===== config.mk =====
export PLATFORM = asap7
export DESIGN_NAME = cache_controller
export DESIGN_NICKNAME = d
export VERILOG_FILES = /design/src/rtl/cache_controller.sv
export SDC_FILE = /design/constraint.sdc
export NUM_CORES = 1
export LEC_CHECK = 0
export BUFFER_PORTS_ARGS = -buffer_cell BUFx2_ASAP7_75t_R
export CORE_ASPECT_RATIO = 0.75
export CORE_MARGIN = 2.5
export CORE_UTILIZATION = 35
export CORNER = BC
export CTS_CLUSTER_SIZE = 8
export DETAILED_ROUTE_END_ITERATION = 10
export RECOVER_POWER = 25
export SLEW_MARGIN = 20
export SYNTH_ARGS = -nofsm -noshare
export SYNTH_HDL_FRONTEND = slang
export SYNTH_SLANG_ARGS = --single-unit

===== constraint.sdc =====
# times in ps, capacitances in fF
create_clock -name CLK -period 255 [get_ports CLK]
set_input_delay 38.25 -clock CLK [delete_from_list [all_inputs] [get_ports CLK]]
set_output_delay 38.25 -clock CLK [all_outputs]
set_load 2 [all_outputs]

===== src/rtl/cache_controller.sv =====
// Control FSM for a direct-mapped, 4-word-block, write-through / no-write-allocate data cache.
// Sequences main-memory refills and write-throughs, stalls the processor, and keeps saturating hit/miss counts.
module cache_controller #(
  parameter int CNT_WIDTH = 16
) (
  input  logic                 CLK,
  input  logic                 rst,
  input  logic                 Mem_Rd,
  input  logic                 Mem_Wr,
  input  logic                 Miss,
  input  logic                 MM_Ready,
  output logic                 Stall,
  output logic                 block_wr,
  output logic                 MM_Rd,
  output logic                 MM_Wr,
  output logic [CNT_WIDTH-1:0] hit_count,
  output logic [CNT_WIDTH-1:0] miss_count
);

  typedef enum logic [1:0] {IDLE, RD_REQ, FILL, WR_REQ} state_t;

  state_t state, state_nxt;
  logic   miss_pending;
  logic   rd_hit, rd_miss;

  // NOTE: every output is given a default before the case so no path leaves one unassigned (no latches).
  always_comb begin
    state_nxt = state;
    Stall     = 1'b0;
    block_wr  = 1'b0;
    MM_Rd     = 1'b0;
    MM_Wr     = 1'b0;
    rd_hit    = 1'b0;
    rd_miss   = 1'b0;
    unique case (state)
      IDLE: begin
        if (Mem_Wr) begin
          Stall     = 1'b1;
          state_nxt = WR_REQ;
        end else if (Mem_Rd) begin
          if (Miss) begin
            Stall     = 1'b1;
            rd_miss   = 1'b1;
            state_nxt = RD_REQ;
          end else begin
            rd_hit = 1'b1;
          end
        end
      end
      RD_REQ: begin
        MM_Rd = 1'b1;
        Stall = 1'b1;
        if (MM_Ready) state_nxt = FILL;
      end
      FILL: begin
        block_wr  = 1'b1;
        Stall     = 1'b1;
        state_nxt = IDLE;
      end
      WR_REQ: begin
        MM_Wr = 1'b1;
        Stall = !MM_Ready;
        if (MM_Ready) state_nxt = IDLE;
      end
      default: state_nxt = IDLE;
    endcase
    // Reset overrides everything, so nothing is requested or stalled while it is held.
    if (rst) begin
      Stall    = 1'b0;
      block_wr = 1'b0;
      MM_Rd    = 1'b0;
      MM_Wr    = 1'b0;
      rd_hit   = 1'b0;
      rd_miss  = 1'b0;
    end
  end

  // NOTE: sequential state uses non-blocking assignments so all registers update from pre-edge values.
  always_ff @(posedge CLK) begin
    if (rst) begin
      state        <= IDLE;
      miss_pending <= 1'b0;
      hit_count    <= '0;
      miss_count   <= '0;
    end else begin
      state <= state_nxt;
      if (state == FILL) miss_pending <= 1'b1;
      else if (rd_hit)   miss_pending <= 1'b0;
      // The read that completes right after a refill is the tail of a miss, not a hit.
      if (rd_hit && !miss_pending && hit_count != '1) hit_count <= hit_count + 1'b1;
      if (rd_miss && miss_count != '1) miss_count <= miss_count + 1'b1;
    end
  end

endmodule

==> results of run 1 <==
[cell type report]
type                       instances  area (µm²)
sequential                        35        10.2
fill                             387        41.7
tap                               54        1.57
timing repair buffer              46        3.41
clock buffer                       7       0.714
multi-input combinational        137        14.5
clock inverter                     1      0.0729
inverter                          43        1.88
[registers in the layout (all words and copies together), names as in the netlist]
register      count
hit_count        16
miss_count       16
state             2
miss_pending      1
[per-layer routing]
metal	GRT usage, %	wire length, µm	vias to the layer above
M1	-	-	845
M2	8.72	259	1082
M3	5.77	225	101
M4	2.85	79	23
M5	1.01	18	0
M6	0	0	0
M7	0	0	-
[cell usage in the layout (no fill, tap or decap), drive strengths merged, types with 3 or more instances in the layout]
cell,n
AND2,6
AND3,21
AND4,10
AO21,15
AO31,3
AOI21,3
AOI211,4
BUF,53
DFFHQN,35
INV,44
NAND2,13
NOR2,15
NOR3,4
OA21,7
OA211,4
OR3,11
OR4,8
OR5,3
[worst max path at each step]
stage,start,to,slack (ps),depth (start not counted)
floorplan,miss_count[8],miss_count[11],50,5
CTS,state[1],Stall,38,5
detailed placement,miss_count[8],miss_count[11],38,5
global route,state[0],Stall,28,5
global placement,miss_count[7],miss_count[11],42,5
finish,state[0],Stall,35,5
[metrics by stage]
stage	utilization (%)	total power, W
2_1_floorplan	-	0.000262
3_3_place_gp	42.7	0.000268
3_5_place_dp	42.7	0.000268
4_1_cts	43.8	0.000400
5_1_grt	43.7	0.000409
6_report	43.7	0.000399
[power by group through the flow]
stage	combinational [W]	clock, W	sequential [W]
detailed placement	0.0000462	0	0.000222
floorplan	0.0000411	0	0.000221
global placement	0.0000462	0	0.000222
CTS	0.0000463	0.000141	0.000213
finish	0.0000454	0.000141	0.000213
global route	0.0000477	0.000148	0.000213
[worst max-delay path, stage by stage, from the launching register on]
cell,delay [ps]
DFFHQNx1,44
BUFx2,23
NAND2x1,10
OR3x1,23
OA211x2,26
BUFx2,16
[logic make-up (layout without fill, tap and decap cells)]
logic type      after synthesis  count (layout)  share of synthesized area (%)
xor+xnor                      2               2                           1.17
buf+inv                      51              97                           10.1
simple gates                 97              97                           35.3
flops                        35              35                           37.1
compound gates               38              38                           16.3
==> results.yml, run 1 <==
status:
  status: "finished, final reports clean"
setup_path:
  reg2reg_from: "miss_count[8]"
  worst_setup_path_start_kind: "flop"
  arrival_ps: 182
  rr_endpoint: "miss_count[11]"
  crit_path_end_kind: "primary output"
  required_ps: 217
  ff2ff_path_depth: 5
  ff2ff_setup_slack_ps: 40
  path_max_fanout: 6
  path_class: "flop to primary output"
synthesis:
  avgSynthCellArea_um2: 0.123
  ys_types: 30
  synth_top_area_share_pct: 37.1
  async_flop_share_pct: 0
  synth.most_common_cell: "INVx1"
  ys_ff_latch: 35
  ys_seq_area_share_pct: 37.1
  synth_area_leaders: "DFFHQNx1, INVx1, AND3x1"
  synth_ff_type: "DFFHQNx1"
  ys_warn_count: 1
  synth_cells: 223
  synth.largest_area_cell: "DFFHQNx1"
  syn_nets: 229
  synth_area_um2: 27.5
  synthTopCellsByCount: "INVx1, DFFHQNx1, AND3x1"
detailed_routing:
  totalWireLength_um: 581
  wl_per_cell_um: 1.80
  antenna_left: 0
  vias: 2051
  drc: 0
  drtPass1Iterations: 2
  vias_per_cell: 6.35
  first_iter_violations: 40
global_route:
  grt_pass1_wl_um: 934
  overflow: 0
  grt_pass1_vias: 1908
  grt_max_degree: 18
  grt_util_all_layers_pct: 3.70
final_layout:
  num_antenna_cells: 0
  final_area_um2: 32.4
  syn_to_final_growth_pct: 17.7
  final_cells: 323
  drive_gt1_share_pct: 32.0
  nets: 274
min_path:
  holdCritPathClass: "input port to flop"
  hold-path-endpoint: "state[0]"
  holdPathStages: 3
  min_from: "MM_Ready"
clock_network:
  clock-root-buffer: "BUFx2"
  ctsHoldBuffers: 0
  cts_sinks: 35
  htreeDepth: 2
  cts_tree: "done"
  clk_pin_slew_ps: 27
  insertion_delay_ps: 39
  cts_buffers: 5
  clock_path_buffers: 2
  postCtsSetupBuffers: 0
  post_cts_resize_count: 0
sta:
  fin_setup_tns_ps: 0
  rsz0062_at_grt: "false"
  worst_slack_ps: 34.5
  setup_violations: 0
  max_freq_mhz: 4540
  final.min_clock_period_ps: 220
  hold_viol: 0
  report.final.slew_viol_count: 0
  slew_headroom_pct: 82.3
  finalClockSkew_ps: 3.99
  min_period_over_period_pct: 86.5
  whs_ps: 19.3
  worst_pin_slew_ps: 56.6
placed_design:
  hpwl_um: 462
  port_buffers: 41
  dpl_worst_slack_ps: 37.7
  place_congestion: 0.503
  place_area_um2: 31.6
  placed_cells: 315
job:
  drv_cap: 0
power_and_ir_drop:
  p_sw_w: 0.000103
  swShare_pct: 25.9
  p_clk_share_pct: 35.2
  leakage_nw: 19.5
  p_int_w: 0.000296
  power_density_mw_per_mm2: 12300
  seqPwrFrac_pct: 53.4
  vdd_drop_max_v: 0.00317
  pwr-share-comb_pct: 11.4
floorplan:
  core_area_um2: 74.0
  rows: 27
  start_util_pct: 37.1
  io_pins: 42
  dieArea_um2: 193
  die_w_um: 15.2
  die_h_um: 12.7
Power figures use the tool's default switching activity.
==> inputs of run 2 (changes only) <==
Settings changed: CTS_CLUSTER_DIAMETER from default to 8, RECOVER_POWER 25 to default, SETUP_SLACK_MARGIN from default to 50.0.
==> results.yml, run 2 (synthesized netlist as in run 1, its figures left out) <==
setup_path:
  required_ps: 217
  slowest_stage: "DFFHQNx1"
  cpLargestDelayFamily: "flip-flops"
  cp_num_buf_inv: 2
  worst_setup_path_start_kind: "flop"
  cpPeakStageDelay_ps: 42
  path_class: "flop to primary output"
  crit_path_end_kind: "primary output"
  path_max_fanout: 2
  crit_chain: "BUFx3, NAND2x1, OR3x1, OA211x2, BUFx6f"
  ff2ff_setup_slack_ps: 54
  arrival_ps: 166
sta:
  min_period_over_period_pct: 80.3
  fin_setup_tns_ps: 0
  worst_pin_slew_ps: 48.2
  finalClockSkew_ps: 2.94
  hold_viol: 0
  slew_headroom_pct: 84.9
  rsz0062_at_grt: "true"
  setup_violations: 0
  report.final.slew_viol_count: 0
  max_freq_mhz: 4880
  final.min_clock_period_ps: 205
floorplan:
  start_util_pct: 37.1
  rows: 27
  die_w_um: 15.2
  dieArea_um2: 193
  core_area_um2: 74.0
  io_pins: 42
  die_h_um: 12.7
final_layout:
  fill_cells: 419
  multi_input_area_um2: 14.8
  num_antenna_cells: 0
  reg.largest.list: "hit_count x16, miss_count x16, state x2"
  final_core_utilization_pct: 45.6
  drive_gt1_share_pct: 36.9
  syn_to_final_growth_pct: 22.8
  mostFrequentLayoutCells: "BUFx2, INVx1, DFFHQNx1"
  nets: 289
  register_area_um2: 10.2
  final_common_cell: "BUFx2"
detailed_routing:
  first_iter_violations: 41
  totalWireLength_um: 623
  antenna_left: 0
  wl_per_cell_um: 1.85
  vias_per_cell: 6.46
  drc: 0
  vias: 2172
  drtPass1Iterations: 4
clock_network:
  cts_tree: "done"
  clk_pin_slew_ps: 22
  insertion_delay_ps: 37
  htreeDepth: 2
  clock-root-buffer: "BUFx2"
  cts_buffers: 5
  ctsHoldBuffers: 0
  clock_path_buffers: 2
  cts_sinks: 35
global_route:
  grt_pass1_wl_um: 983
  use_m2_pct: 9.10
  grt.busiest_layer: "M2"
  grt_util_all_layers_pct: 3.95
  grt_pass1_vias: 1972
  grt_max_degree: 16
  m4_usage_pct: 2.70
  overflow: 0
  use_m3_pct: 6.59
job:
  drv_cap: 0
placed_design:
  port_buffers: 41
  hpwl_um: 471
  place_congestion: 0.532
min_path:
  holdCritPathClass: "input port to flop"
power_and_ir_drop:
  vdd_drop_max_v: 0.00245
  power_density_mw_per_mm2: 11000
  leakage_nw: 21.5
status:
  status: "finished, final reports clean"
run 2: path summary, 6_finish.rpt:
path / from / depth (start not counted) / to
worst max-delay path: state[0] / 5 / Stall
worst min-delay path: MM_Ready / 3 / state[0]
worst max register to register: miss_count[10] / 5 / miss_count[5]
worst min register to register: hit_count[4] / 1 / hit_count[4]
run 2: where the power goes:
part	leakage (nW)	switching, W	total, W	internal (W)
sequential	5.85	0.00000248	0.000213	0.000211
clock	0.261	0.0000653	0.0000970	0.0000316
combinational	15.4	0.0000280	0.0000600	0.0000320
run 2: routing by layer:
layer  share of wire [%]  wire, µm
M3                    42       262
M4                    13        81
M7                     0         0
M6                     0         0
M5                   3.4        21
M2                    41       258
run 2: what timing repair did:
item / 4_1_cts / 5_1_grt
pin swaps: 0 / 5
gates resized for setup: 3 / 6
gates cloned: 1 / 0
setup buffers: 8 / 6
endpoints found under the setup margin: 12 / 13
run 2: layout make-up:
| type | instances | share of cell area, % |
|---|---|---|
| Tap cell | 54 | 4.67 |
| Inverter | 43 | 5.57 |
| Multi-Input combinational cell | 138 | 43.8 |
| Timing Repair Buffer | 60 | 14.4 |
| Clock buffer | 6 | 1.30 |
| Sequential cell | 35 | 30.3 |
run 2: tightest hold or removal path: cells and delay by family:
kind	cells	cell delay [ps]
AO/OA/AOI/OAI	1	16
AND/OR/NAND/NOR	1	7
buffers and inverters	1	11
run 2: through the flow:
stage	instances	worst slack, ps	cell area, µm²	total power [W]	hold WS, ps
6_report	336	50.3	33.8	0.000370	22.5
5_1_grt	336	43.8	33.8	0.000381	21.7
4_1_cts	330	47.2	33.0	0.000367	21.6
3_5_place_dp	315	38.4	31.6	0.000268	39.5
3_3_place_gp	315	38.6	31.6	0.000268	38.9
2_1_floorplan	223	50.0	27.5	0.000262	35.8
==> inputs of run 3 (changes only) <==
Clock period 255 ps to 196 ps, I/O delays scaled along.
==> results.yml, run 3 (synthesized netlist as in run 1, its figures left out) <==
status:
  status: "finished with violations"
  violations: "negative setup slack"
placed_design:
  place_congestion: 0.555
  hpwl_um: 499
  port_buffers: 41
  place_area_um2: 34.4
power_and_ir_drop:
  p_int_w: 0.000403
  vdd_drop_max_v: 0.00449
  leakage_nw: 35.8
  p_sw_w: 0.000136
  pwr-share-comb_pct: 16.4
  power_density_mw_per_mm2: 12600
  p_clk_share_pct: 32.3
  seqPwrFrac_pct: 51.3
  swShare_pct: 25.3
final_layout:
  nets: 355
  fill_cells: 386
  num_antenna_cells: 0
  syn_to_final_growth_pct: 56.0
  reg.largest.list: "hit_count x16, miss_count x16, state x2"
  final_common_cell: "BUFx3"
  drive_gt1_share_pct: 59.7
  final_area_um2: 42.9
  mostFrequentLayoutCells: "BUFx3, DFFHQNx1, BUFx6f"
setup_path:
  cpPeakStageDelay_ps: 42
  crit_top_cell: "BUFx3"
  crit_chain: "BUFx3, NAND2x1, OR3x1, OA211x2, BUFx3"
  arrival_ps: 169
  slowest_stage: "DFFHQNx1"
  reg2reg_from: "state[0]"
  worst_setup_path_start_kind: "flop"
  ff2ff_path_depth: 7
  required_ps: 167
  path_max_fanout: 3
  path_class: "flop to primary output"
  cpLargestDelayFamily: "flip-flops"
  cp_num_buf_inv: 2
  crit_path_end_kind: "primary output"
  ff2ff_setup_slack_ps: 0.2
  rr_endpoint: "hit_count[13]"
detailed_routing:
  vias: 2497
  vias_per_cell: 6.18
  drtPass1Iterations: 4
  first_iter_violations: 56
  antenna_left: 0
  drc: 0
  totalWireLength_um: 718
  wl_per_cell_um: 1.78
sta:
  max_freq_mhz: 5040
  rsz0062_at_grt: "true"
  min_period_over_period_pct: 101
  report.final.slew_viol_count: 0
  worst_slack_ps: -2.29
  hold_viol: 0
  final.min_clock_period_ps: 198
  finalClockSkew_ps: 3.52
  worst_pin_slew_ps: 45.3
  slew_headroom_pct: 85.8
  whs_ps: 12.4
  fin_setup_tns_ps: -2.29
  setup_violations: 1
min_path:
  holdPathStages: 3
  min_from: "MM_Ready"
  hold-path-endpoint: "state[0]"
  holdCritPathClass: "input port to flop"
floorplan:
  dieArea_um2: 193
  start_util_pct: 37.1
  die_h_um: 12.7
  rows: 27
  die_w_um: 15.2
  io_pins: 42
  core_area_um2: 74.0
clock_network:
  ctsHoldBuffers: 0
  clock-root-buffer: "BUFx2"
  cts_tree: "done"
  clock_path_buffers: 2
  cts_buffers: 5
  clk_pin_slew_ps: 24
  htreeDepth: 2
  cts_sinks: 35
  insertion_delay_ps: 39
global_route:
  grt_util_all_layers_pct: 4.49
  overflow: 0
  grt_max_degree: 19
  grt_pass1_vias: 2345
  grt_pass1_wl_mm: 1.14
job:
  drv_cap: 0
[run 3: cell count changes in the layout (fill, tap and decap cells not counted), moves of 9 or more]
| cell | change |
|---|---|
| INVx1 | -25 |
| BUFx2 | -26 |
| BUFx6f | +20 |
| INVx2 | +14 |
| INVx3 | +9 |
| BUFx3 | +73 |
[run 3: layer usage]
metal  wire, µm  vias up  GRT usage, %  part of all wire, %
M3          340      126          8.91                   47
M5           24        0          1.26                  3.3
M1            -     1009             -                    -
M7            0        -             0                    0
M2          292     1326          9.91                   41
M6            0        0             0                    0
M4           60       36          1.66                  8.4
[run 3: metrics by stage]
step / setup WS [ps] / total power (W) / utilization [%] / instances
after global placement: -2.09 / 0.000350 / 46.5 / 343
after global routing: -8.69 / 0.000553 / 57.9 / 404
final: -2.29 / 0.000539 / 57.9 / 404
after detailed placement: -1.63 / 0.000350 / 46.5 / 343
after floorplan: -8.68 / 0.000343 / - / 223
after CTS: -3.11 / 0.000539 / 55.8 / 395
[run 3: worst max path at each step]
stage                                to          start  cells past startpoint  slack, ps
after floorplan           hit_count[12]       state[0]                      7         -9
after global placement    hit_count[14]  hit_count[14]                      6         -2
after detailed placement  hit_count[14]  hit_count[14]                      6         -2
after CTS                         Stall       state[0]                      5         -3
after global routing              Stall       state[0]                      5         -9
final                             Stall       state[0]                      5         -2
[run 3: what timing repair did]
action	in CTS	in global routing
gates resized for setup	84	24
setup buffers	43	9
pin swaps	46	18
gates cloned	1	0
setup endpoints to repair	58	62
[run 3: final cells by class]
cell class,count,area [µm²],share of cell area [%]
clock buffers,8,0.744,1.73
multi-input cells,138,15.7,36.6
repair buffers,126,12.2,28.4
well taps,54,1.57,3.67
flip-flops and latches,35,10.2,23.8
inverters,43,2.43,5.68
[run 3: tightest hold or removal path: stages]
cell    delay (ps)
BUFx2           11
NOR2x1           7
OA21x2          16
[run 3: power groups by stage]
stage | logic, W | clock network [W] | registers [W]
after global routing | 0.0000922 | 0.000184 | 0.000277
after CTS | 0.0000858 | 0.000176 | 0.000277
after global placement | 0.0000612 | 0 | 0.000288
final | 0.0000885 | 0.000174 | 0.000277
after detailed placement | 0.0000614 | 0 | 0.000289
after floorplan | 0.0000547 | 0 | 0.000288
